--- src/rtl/adder_arb_pkg.sv ---
// Shared types and constants for adder_arbiter: FSM state encoding and the
// active-high gfedcba seven-segment table used when ADDER_ARB_SEG_EN is defined.
package adder_arb_pkg;

    typedef enum logic [1:0] {
        IDLE = 2'd0,
        CALC = 2'd1,
        RESP = 2'd2
    } state_t;

    localparam int unsigned SEG_BITS = 7;

    localparam logic [SEG_BITS-1:0] SEG_BLANK = '0;

    localparam logic [SEG_BITS-1:0] SEG_TABLE [16] = '{
        7'h3F, 7'h06, 7'h5B, 7'h4F, 7'h66, 7'h6D, 7'h7D, 7'h07,
        7'h7F, 7'h6F, 7'h77, 7'h7C, 7'h39, 7'h5E, 7'h79, 7'h71
    };

    function automatic logic [SEG_BITS-1:0] seg_lookup(input logic [3:0] hex);
        return SEG_TABLE[hex];
    endfunction

endpackage

--- src/rtl/seg_hex_decoder.sv ---
// Combinational hex-to-seven-segment lookup; only instantiated by adder_arbiter
// when ADDER_ARB_SEG_EN is defined.
module seg_hex_decoder
    import adder_arb_pkg::*;
#(
    parameter int unsigned SEG_WIDTH = 7
) (
    input  logic [3:0]           hex,
    output logic [SEG_WIDTH-1:0] seg
);

    always_comb begin
        seg = SEG_WIDTH'(seg_lookup(hex));
    end

endmodule

--- src/rtl/adder_arbiter.sv ---
// Round-robin arbiter sharing one adder between NUM_REQ requesters (IDLE/CALC/RESP).
// Define ADDER_ARB_SEG_EN to drive rsp_seg from the seven-segment decoder; otherwise rsp_seg is 0.
module adder_arbiter
    import adder_arb_pkg::*;
#(
    parameter int unsigned DATA_WIDTH = 3,
    parameter int unsigned NUM_REQ    = 4,
    parameter int unsigned SEG_WIDTH  = 7
) (
    input  logic                          clk,
    input  logic                          rst,
    input  logic [NUM_REQ-1:0]            req_valid,
    output logic [NUM_REQ-1:0]            req_ready,
    input  logic [NUM_REQ*DATA_WIDTH-1:0] req_a,
    input  logic [NUM_REQ*DATA_WIDTH-1:0] req_b,
    output logic                          rsp_valid,
    input  logic                          rsp_ready,
    output logic [$clog2(NUM_REQ)-1:0]    rsp_id,
    output logic [DATA_WIDTH-1:0]         rsp_sum,
    output logic                          rsp_carry,
    output logic [SEG_WIDTH-1:0]          rsp_seg,
    output logic                          busy
);

    localparam int unsigned ID_W = $clog2(NUM_REQ);

    state_t                state;
    logic [ID_W-1:0]       rr_ptr;
    logic [DATA_WIDTH-1:0] op_a;
    logic [DATA_WIDTH-1:0] op_b;
    logic [ID_W-1:0]       op_id;

    logic                  found;
    logic [ID_W-1:0]       grant_idx;
    logic [ID_W-1:0]       cand;
    logic [DATA_WIDTH:0]   sum_full;
    logic [SEG_WIDTH-1:0]  seg_next;
    logic [ID_W-1:0]       next_ptr;

    // First valid requester at or after rr_ptr, wrapping modulo NUM_REQ.
    always_comb begin
        found     = 1'b0;
        grant_idx = '0;
        cand      = '0;
        for (int unsigned k = 0; k < NUM_REQ; k++) begin
            cand = ID_W'((32'(rr_ptr) + k) % NUM_REQ);
            if (!found && req_valid[cand]) begin
                found     = 1'b1;
                grant_idx = cand;
            end
        end
    end

    always_comb begin
        req_ready = '0;
        if (!rst && state == IDLE && found)
            req_ready[grant_idx] = 1'b1;
    end

    assign sum_full = {1'b0, op_a} + {1'b0, op_b};
    assign next_ptr = (rsp_id == ID_W'(NUM_REQ - 1)) ? '0 : rsp_id + ID_W'(1);

`ifdef ADDER_ARB_SEG_EN
    logic [3:0] hex_in;
    assign hex_in = 4'(sum_full[DATA_WIDTH-1:0]);

    seg_hex_decoder #(
        .SEG_WIDTH (SEG_WIDTH)
    ) u_seg (
        .hex (hex_in),
        .seg (seg_next)
    );
`else
    assign seg_next = '0;
`endif

    always_ff @(posedge clk or posedge rst) begin
        if (rst) begin
            state     <= IDLE;
            rr_ptr    <= '0;
            op_a      <= '0;
            op_b      <= '0;
            op_id     <= '0;
            rsp_valid <= 1'b0;
            rsp_sum   <= '0;
            rsp_carry <= 1'b0;
            rsp_id    <= '0;
            rsp_seg   <= '0;
            busy      <= 1'b0;
        end else begin
            case (state)
                IDLE: begin
                    if (found) begin
                        op_a  <= req_a[grant_idx*DATA_WIDTH +: DATA_WIDTH];
                        op_b  <= req_b[grant_idx*DATA_WIDTH +: DATA_WIDTH];
                        op_id <= grant_idx;
                        busy  <= 1'b1;
                        state <= CALC;
                    end
                end
                CALC: begin
                    rsp_sum   <= sum_full[DATA_WIDTH-1:0];
                    rsp_carry <= sum_full[DATA_WIDTH];
                    rsp_id    <= op_id;
                    rsp_seg   <= seg_next;
                    rsp_valid <= 1'b1;
                    state     <= RESP;
                end
                RESP: begin
                    if (rsp_ready) begin
                        rsp_valid <= 1'b0;
                        busy      <= 1'b0;
                        rr_ptr    <= next_ptr;
                        state     <= IDLE;
                    end
                end
                default: state <= IDLE;
            endcase
        end
    end

endmodule

--- config.mk ---
export PLATFORM = asap7
export DESIGN_NAME = adder_arbiter
export DESIGN_NICKNAME = d
export VERILOG_FILES = /design/src/rtl/adder_arb_pkg.sv /design/src/rtl/seg_hex_decoder.sv /design/src/rtl/adder_arbiter.sv
export SDC_FILE = /design/constraint.sdc
export NUM_CORES = 1
export LEC_CHECK = 0
export ABC_AREA = 1
export BUFFER_PORTS_ARGS = -buffer_cell BUFx3_ASAP7_75t_R
export CORE_MARGIN = 1
export CORE_UTILIZATION = 54
export CORNER = BC
export CTS_CLUSTER_SIZE = 30
export DETAILED_ROUTE_END_ITERATION = 8
export GPL_TIMING_DRIVEN = 1
export HOLD_SLACK_MARGIN = 8.0
export PLACE_DENSITY_LB_ADDON = 0.25
export SLEW_MARGIN = 20
export SYNTH_ARGS = -nofsm -noshare
export SYNTH_HDL_FRONTEND = slang
export SYNTH_SLANG_ARGS = --single-unit
--- constraint.sdc ---
# times in ps, capacitances in fF
create_clock -name clk -period 270 [get_ports clk]
set_input_delay 13.5 -clock clk [delete_from_list [all_inputs] [get_ports clk]]
set_output_delay 13.5 -clock clk [all_outputs]
set_load 2 [all_outputs]
==> results.yml, run 1 <==
routing:
  ant_nets: 0
  wl_m2_um: 183
  wl_per_cell_um: 1.43
  via_per_inst: 5.66
  m4_length_um: 65
  drt_iter0_drc: 33
  drc: 0
  dr_wl_m3_um: 265
  via_count: 2141
  dr.pass1.iters: 2
  finalWirelength_um: 539
cells_and_area:
  seq_area_um2: 7.58
  area_growth_syn_to_layout_pct: 43.6
  nFillCells: 227
  multi_input_area_um2: 15.5
  antenna_cells: 0
  final_nets: 362
  layout-drive-gt1-share_pct: 39.9
  layout.cells.non_filler: 378
synthesis:
  synth_most_common_cell: "NAND2x1"
  yosysWarnings: 1
  yosys.area.top_type: "DFFASRHQNx1"
  synth-seq-cells: 20
  netlist_area_um2: 25.2
  yosysSeqAreaShare_pct: 30.1
  syn_avg_cell_area_um2: 0.118
  yosys.area.top_type_share_pct: 30.1
  synth_cell_types: 24
  async_flop_share_pct: 100
  synth_area_leaders: "DFFASRHQNx1 30%, NAND2x1 14%, NOR2x1 10%"
  netlist_top_cells_count: "41 x NAND2x1, 30 x NOR2x1, 28 x INVx1"
  ys.flop_type: "DFFASRHQNx1"
  syn_inst: 214
pwr:
  leakagePower_uw: 0.0203
  power_frac_clock_pct: 3.6
  switching_share_pct: 49.0
  seqPwrFrac_pct: 15.0
  powerDensity_nw_per_um2: 41800
  vdd_ir_drop_max_mv: 9.80
  finalPower_uw: 1510
  intPower_uw: 772
  p_comb_share_pct: 81.4
  power.switching_uw: 742
clock_tree:
  cts.sinks: 20
  clk_latency_ps: 34
  cts_root_buf: "BUFx2"
  numCtsBuffers: 3
  h-tree-depth: 1
  cts.clk_slew.worst_paths_ps: 29
  cts_tree: "built"
  cts_buffer_depth: 2
critical_path:
  critPathLaunchType: "flip-flop"
  cpMaxStageDelayCell: "DFFASRHQNx1"
  worstPathCellList: "BUFx6f -> INVx4 -> NAND2x1 -> NAND2x1 -> NOR2x1 -> NOR2x1 -> NAND2x1 -> NAND3x2 -> BUFx6f -> AND4x1 -> BUFx3"
  crit_top_cell: "NAND2x1"
  required_ps: 257
  crit_family: "simple AND/OR/NAND/NOR gates"
  path_buf_inv: 4
  cp.arrival_ps: 260
  endpoint_kind: "primary output"
  crit_fanout: 6
  crit_path_max_incr_delay_ps: 49
  path_class: "flip-flop to primary output"
timing:
  finalSetupViolations: 5
  slew_viol_final: 0
  max_freq_ghz: 3.66
  slew_headroom_pct: 77.5
  worstMarginPinSlew_ps: 72.0
  layout_min_cycle_time_ps: 273
  finalClockSkew_ps: 1.60
  rsz0062_at_grt: "true"
  fin_crit_sh_pct: 101
  whs_ps: 11.6
  hold_viol_final: 0
  layout_setup_ws_ps: -3.22
floorplanning:
  die_w_um: 8.83
  ioPinCount: 50
  core.rowCount: 25
  dieArea_um2: 78.0
  core_region_area_um2: 45.9
  die_y_um: 8.83
  start_util_pct: 54.9
placement:
  dp_cells: 323
  portBuffers: 42
  place_congestion: 0.525
  place_hpwl_um: 369
  dp_slack_ps: 10.6
status:
  status: "finished with violations"
  violations: "negative setup slack"
grt:
  grt-ovfl-total: 0
  grt_max_degree: 20
  grt_pass1_wl_um: 934
  grt_pass1_vias: 2044
  track_usage_pct: 9.20
min_path:
  hp-class: "input pin to flip-flop"
job:
  drv_cap: 0
==> per-stage QoR <==
stage | cell area [µm²] | TNS [ps] | util [%]
final | 36.2 | -11.1 | 78.9
after global routing | 36.2 | -52.4 | 78.9
after CTS | 35.6 | -5.78 | 77.5
after detailed placement | 30.9 | 0 | 67.3
after global placement | 30.9 | 0 | 67.3
after floorplan | 26.3 | 0 | -
==> kinds of logic (layout without fill, tap and decap cells) <==
group / count (synthesis) / count (layout) / share of synthesized area, %
other: 2 / 27 / 0.347
buffers and inverters: 47 / 136 / 11.0
AO/OA/AOI/OAI: 48 / 48 / 20.9
AND/OR/NAND/NOR: 93 / 93 / 34.7
adder cells (fa/ha/maj): 2 / 2 / 1.62
XOR/XNOR: 2 / 2 / 1.27
flip-flops: 20 / 20 / 30.1
==> tightest hold or removal path: cells and delay by family <==
family                 cells  cell delay [ps]
buffers and inverters      2               22
AOI/OAI and AO/OA          3               18
and+or+nand+nor            1                8
==> repair_timing <==
action | 4_1_cts | 5_1_grt
endpoints found under the setup margin | 4 | 10
resized for setup | 12 | 7
hold buffers | 28 | 3
setup buffers | 18 | 2
pin swaps | 11 | 9
cloned | 1 | 0
endpoints found under the hold margin | 12 | 1
==> layer usage <==
layer | share of wire [%] | GRT usage (%) | up-vias
M4 | 12 | 2.77 | 32
M3 | 49 | 18.3 | 139
M6 | 0 | 0 | 0
M1 | - | - | 849
M7 | 0 | 0 | -
M2 | 34 | 20.6 | 1121
M5 | 4.5 | 2.96 | 0
==> final timing paths <==
check	startpoint	endpoint	slack, ps	depth (start not counted)
worst max-delay path	rr_ptr[0]	req_ready[2]	-3	11
worst min-delay path	req_a[9]	op_a[0]	12	6
worst max register to register	rr_ptr[0]	op_a[2]	-3	15
worst min register to register	rsp_sum[1]	rsp_sum[1]	49	2
max in group asynchronous	rst	rr_ptr[0]	229	5
min in group asynchronous	rst	rsp_carry	16	5
==> power by group through the flow <==
stage	Sequential (µW)	Combinational, µW	Clock [µW]
2_1_floorplan	223	831	0
3_3_place_gp	228	935	0
3_5_place_dp	228	943	0
4_1_cts	226	1180	53.5
5_1_grt	229	1290	58.4
6_report	227	1230	54.7
==> area by class of cell <==
cell class	count	share of cell area, %
clock inverter	1	0.201
clock buffer	3	0.604
sequential	20	20.9
multi-input combinational	145	42.9
tap	50	4.03
tie	27	3.26
timing repair buffer	100	24.0
inverter	32	4.11
==> placed cells by master (no fill, tap or decap), types with 3 or more instances in the layout <==
cell / count
NAND2x2: 5
BUFx6f: 6
NAND3x1: 3
INVx2: 3
NOR2x2: 5
INVx1: 28
AO21x1: 10
TIELOx1: 7
DFFASRHQNx1: 20
BUFx2: 34
NOR2x1: 25
OAI21x1: 17
AOI21x1: 19
NAND2x1: 39
AND3x1: 4
TIEHIx1: 20
BUFx3: 62
AND2x2: 3
==> flip-flops by register name, summed over array words and instances, names as in the netlist <==
register and cells:
state 2, op_b 3, rsp_valid 1, rsp_carry 1, rsp_sum 3, rsp_id 2
op_a 3, op_id 2, rr_ptr 2, busy 1
Power figures use the tool's default switching activity.
==> run 2, diff against run 1 <==
BUFFER_PORTS_ARGS = not set   (was -buffer_cell BUFx3_ASAP7_75t_R)
CORE_UTILIZATION = 63   (was 54)
DONT_BUFFER_PORTS = 1   (was not set)
HOLD_SLACK_MARGIN = 12.0   (was 8.0)
MAX_ROUTING_LAYER = M5   (was not set)
==> run 2 against run 1 <==
The run still ends with negative setup slack unresolved. Cell count is 3.7% lower. Sequential cell count stayed put. Count of clock-buffer cells in the layout stayed put. Via count is 7.2% higher. Global-route usage is 5.4 points higher. Design area is 4.9% lower.
==> results.yml, run 2 (synthesis results as in run 1) <==
clock_tree:
  h-tree-depth: 1
  cts_tree: "built"
  numCtsBuffers: 3
  clk_latency_ps: 35
  cts_root_buf: "BUFx2"
  cts_buffer_depth: 2
  cts.sinks: 20
  cts.clk_slew.worst_paths_ps: 25
critical_path:
  required_ps: 257
  critPathLaunchType: "flip-flop"
  cp.arrival_ps: 266
  endpoint_kind: "primary output"
  cpMaxStageDelayCell: "DFFASRHQNx1"
  crit_path_max_incr_delay_ps: 51
  crit_family: "simple AND/OR/NAND/NOR gates"
  worstPathCellList: "BUFx6f -> XOR2x2 -> INVx2 -> NAND2x2 -> NAND2x2 -> NAND2x2 -> INVx2 -> OAI21x1 -> INVx2 -> NOR2x1 -> AND3x1"
  crit_fanout: 5
  path_class: "flip-flop to primary output"
  path_buf_inv: 4
status:
  violations: "negative setup slack"
  status: "finished with violations"
timing:
  rsz0062_at_grt: "true"
  worstMarginPinSlew_ps: 74.1
  slew_headroom_pct: 76.8
  finalSetupViolations: 5
  slew_viol_final: 0
  layout_setup_ws_ps: -9.79
  finalClockSkew_ps: 2.81
  layout_min_cycle_time_ps: 280
  finalSetupTns_ps: -33.6
  max_freq_ghz: 3.57
  whs_ps: 14.1
  hold_viol_final: 0
  fin_crit_sh_pct: 104
cells_and_area:
  final_common_cell: "BUFx2"
  antenna_cells: 0
  finalInstanceArea_um2: 34.5
  final_cell_mix: "65 x BUFx2, 40 x NAND2x1, 29 x NOR2x1"
  final_nets: 352
  layout-drive-gt1-share_pct: 36.2
  area_growth_syn_to_layout_pct: 36.6
  reg.largest.list: "op_a: 3 flops, op_b: 3 flops, rsp_sum: 3 flops"
routing:
  wl_per_cell_um: 1.99
  dr.pass1.iters: 4
  via_per_inst: 6.31
  ant_nets: 0
  via_count: 2296
  drc: 0
  finalWirelength_um: 726
  drt_iter0_drc: 19
floorplanning:
  core.rowCount: 23
  ioPinCount: 50
  dieArea_um2: 69.3
  die_y_um: 8.33
  start_util_pct: 64.8
  core_region_area_um2: 38.9
  die_w_um: 8.33
min_path:
  hp-class: "input pin to flip-flop"
grt:
  grt_max_degree: 21
  grt_pass1_vias: 2046
  grt_pass1_wl_um: 946
  track_usage_pct: 14.6
  grt-ovfl-total: 0
job:
  drv_cap: 0
placement:
  dp_slack_ps: 15.5
  place_hpwl_um: 349
  place_congestion: 0.587
  portBuffers: 0
  placed_cell_area_um2: 27.0
## run 2: cell count changes in the layout (fill, tap and decap cells not counted)
cell / previous run / this run
BUFx3: 62 / 20
INVx4: 1 / 0
INVx3: 1 / 2
BUFx12f: 0 / 1
BUFx2: 34 / 65
NAND3x1: 3 / 4
NAND2x2: 5 / 4
NOR2x2: 5 / 1
NAND2x1: 39 / 40
NOR2x1: 25 / 29
AND2x4: 2 / 1
AND2x2: 3 / 4
NAND3x2: 1 / 0
## run 2: layout make-up
class,instances,area (µm²)
Clock buffer,3,0.219
Clock inverter,1,0.0729
Fill cell,124,4.45
Inverter,32,1.47
Multi-Input combinational cell,145,15.1
Sequential cell,20,7.58
Tap cell,46,1.34
Tie cell,27,1.18
Timing Repair Buffer,90,7.52
## run 2: per-stage QoR
step / utilization, % / std cells
after CTS: 84.8 / 352
final: 88.6 / 364
after global placement: 69.4 / 276
after global routing: 88.6 / 364
after detailed placement: 69.4 / 276
after floorplan: - / 239
## run 2: worst paths after layout
path,start,end,slack (ps),cells after the start
worst max-delay path,rr_ptr[0],req_ready[0],-10,11
worst min-delay path,req_b[4],op_b[1],14,6
worst max register to register,rr_ptr[0],op_b[2],-2,14
worst min register to register,rsp_id[0],rr_ptr[0],54,1
max in group asynchronous,rst,op_id[0],238,3
min in group asynchronous,rst,rsp_sum[2],15,3
## run 2: worst register-to-register path: stages, from the launching register on
cell and delay [ps]:
DFFASRHQNx1 51, BUFx6f 20, XOR2x2 31, INVx2 12, NAND2x2 13, NAND2x2 13, NAND2x2 17, INVx2 8
OAI21x1 15, BUFx6f 18, BUFx12f 15, NAND2x1 13, NOR2x1 11, NOR2x1 12, AOI21x1 11
## run 2: timing repair
action / in CTS / in global routing
hold buffers: 60 / 2
resized for setup: 4 / 9
endpoints found under the setup margin: 4 / 10
setup buffers: 12 / 10
pin swaps: 6 / 14
hold endpoints to repair: 31 / 2
cloned: 0 / 1
## run 2: layer usage
metal | share of wire, % | wire, µm | global-route usage, % | up-vias
M7 | 0 | 0 | - | -
M6 | 0 | 0 | - | 0
M5 | 5.5 | 40 | 5.77 | 0
M4 | 12 | 90 | 2.32 | 40
M3 | 52 | 378 | 25.4 | 227
M2 | 30 | 216 | 20.7 | 1199
M1 | - | - | - | 830
Power of run 2 is not shown: default switching activity piles up to over one toggle a cycle in this logic, so the estimate is an artifact.
==> run 3, diff against run 2 <==
PLACE_DENSITY = 0.81   (was not set)
PLACE_DENSITY_LB_ADDON = not set   (was 0.25)
SLEW_MARGIN = not set   (was 20)
==> run 3 against run 2 <==
The flow still finishes with violations (negative setup slack). Die area unchanged. Count of clock-buffer cells in the layout increased by 1. Fmax increased by 2.9%. Largest cell class unchanged. Highest routed layer unchanged.
==> results.yml, run 3 (synthesis results as in run 1) <==
status:
  status: "finished with violations"
  violations: "negative setup slack"
floorplanning:
  die_w_um: 8.33
  start_util_pct: 64.8
  core_region_area_um2: 38.9
  die_y_um: 8.33
  core.rowCount: 23
  dieArea_um2: 69.3
  ioPinCount: 50
timing:
  slew_headroom_pct: 77.8
  slew_viol_final: 0
  hold_viol_final: 0
  whs_ps: 13.2
  rsz0062_at_grt: "true"
  layout_setup_ws_ps: -1.94
  fin_crit_sh_pct: 101
  finalSetupViolations: 6
  max_freq_ghz: 3.68
  finalClockSkew_ps: 2.55
  layout_min_cycle_time_ps: 272
  worstMarginPinSlew_ps: 71.2
grt:
  grt_pass1_wl_um: 842
  grt_pass1_vias: 1928
  track_usage_pct: 12.6
  grt-ovfl-total: 0
  grt_max_degree: 21
routing:
  wl_m2_um: 172
  finalWirelength_um: 532
  via_per_inst: 5.90
  drc: 0
  dr_wl_m3_um: 272
  wl_per_cell_um: 1.56
  m4_length_um: 63
  drt_iter0_drc: 41
  dr.pass1.iters: 4
  via_count: 2018
  ant_nets: 0
critical_path:
  path_class: "flip-flop to primary output"
  endpoint_kind: "primary output"
  crit_path_max_incr_delay_ps: 45
  required_ps: 257
  crit_top_cell: "NAND2x2"
  cp-startpoint: "rr_ptr[0]"
  cpMaxStageDelayCell: "DFFASRHQNx1"
  worstPathCellList: "BUFx6f -> INVx5 -> NAND2x1 -> NAND2x1 -> NAND2x2 -> NAND2x2 -> NAND2x2 -> INVx2 -> OAI21x1 -> INVx2 -> AND2x2 -> AND3x2"
  timing.rr.start: "rr_ptr[0]"
  cp.arrival_ps: 258
  critPathLaunchType: "flip-flop"
  crit_fanout: 9
placement:
  dp_cells: 277
  dp_slack_ps: 6.43
  place_congestion: 0.588
  placed_cell_area_um2: 27.1
  portBuffers: 0
  place_hpwl_um: 340
clock_tree:
  cts_root_buf: "BUFx2"
  h-tree-depth: 1
  cts_tree: "built"
  cts.clk_slew.worst_paths_ps: 25
  cts.sinks: 20
  clk_latency_ps: 34
  cts_buffer_depth: 2
  numCtsBuffers: 3
cells_and_area:
  seq_area_um2: 7.58
  multi_input_area_um2: 15.1
  final_common_cell: "BUFx2"
  area_growth_syn_to_layout_pct: 29.8
  nFillCells: 161
  finalInstanceArea_um2: 32.7
  layout.cells.non_filler: 342
  reg.largest.list: "op_a: 3 flops, op_b: 3 flops, rsp_sum: 3 flops"
  final_cell_mix: "47 x BUFx2, 39 x NAND2x1, 29 x NOR2x1"
  antenna_cells: 0
  final_nets: 330
  layout-drive-gt1-share_pct: 32.8
min_path:
  hp-class: "input pin to async pin"
job:
  drv_cap: 0
-- run 3: metal layers --
layer  vias to the layer above  part of all wire (%)  track usage (%)
M7                           -                     0                -
M6                           0                     0                -
M5                           0                   4.3             3.20
M4                          29                    12             2.50
M3                         149                    51             21.3
M2                        1055                    32             19.9
M1                         785                     -                -
-- run 3: what timing repair did --
| item | in CTS | in global routing |
|---|---|---|
| hold endpoints to repair | 30 | 0 |
| setup endpoints to repair | 4 | 10 |
| hold buffers | 44 | 0 |
| setup buffers | 12 | 5 |
| pin swaps | 6 | 4 |
| gates resized for setup | 3 | 7 |
-- run 3: final timing paths --
check                               endpoint  slack (ps)  cells after the start
min in group clk                     op_a[2]          14                      6
worst max register to register       op_b[0]          -1                     16
worst min-delay path              rsp_sum[1]          13                      3
worst min register to register     rr_ptr[0]          53                      1
worst max-delay path            req_ready[3]          -2                     12
max in group asynchronous            op_b[0]         240                      3
-- run 3: final cells by class --
cell class,instances,share of cell area [%]
clock buffers,4,1.20
inverters,32,4.63
multi-input cells,145,46.1
flip-flops and latches,20,23.2
well taps,46,4.10
tie cells,27,3.61
repair buffers,68,17.2
-- run 3: stage by stage --
step                util [%]  TNS [ps]
CTS                     82.5         0
global route            84.2     -66.2
floorplan                  -         0
detailed placement      69.8         0
global placement        69.8         0
finish                  84.2     -8.47
-- run 3: critical path: cells and delay by family, from the launching register on --
family	cells	cell delay [ps]
compound gates	1	15
simple gates	7	107
flops	1	45
buf+inv	4	51
Power of run 3 is left out for the same reason.
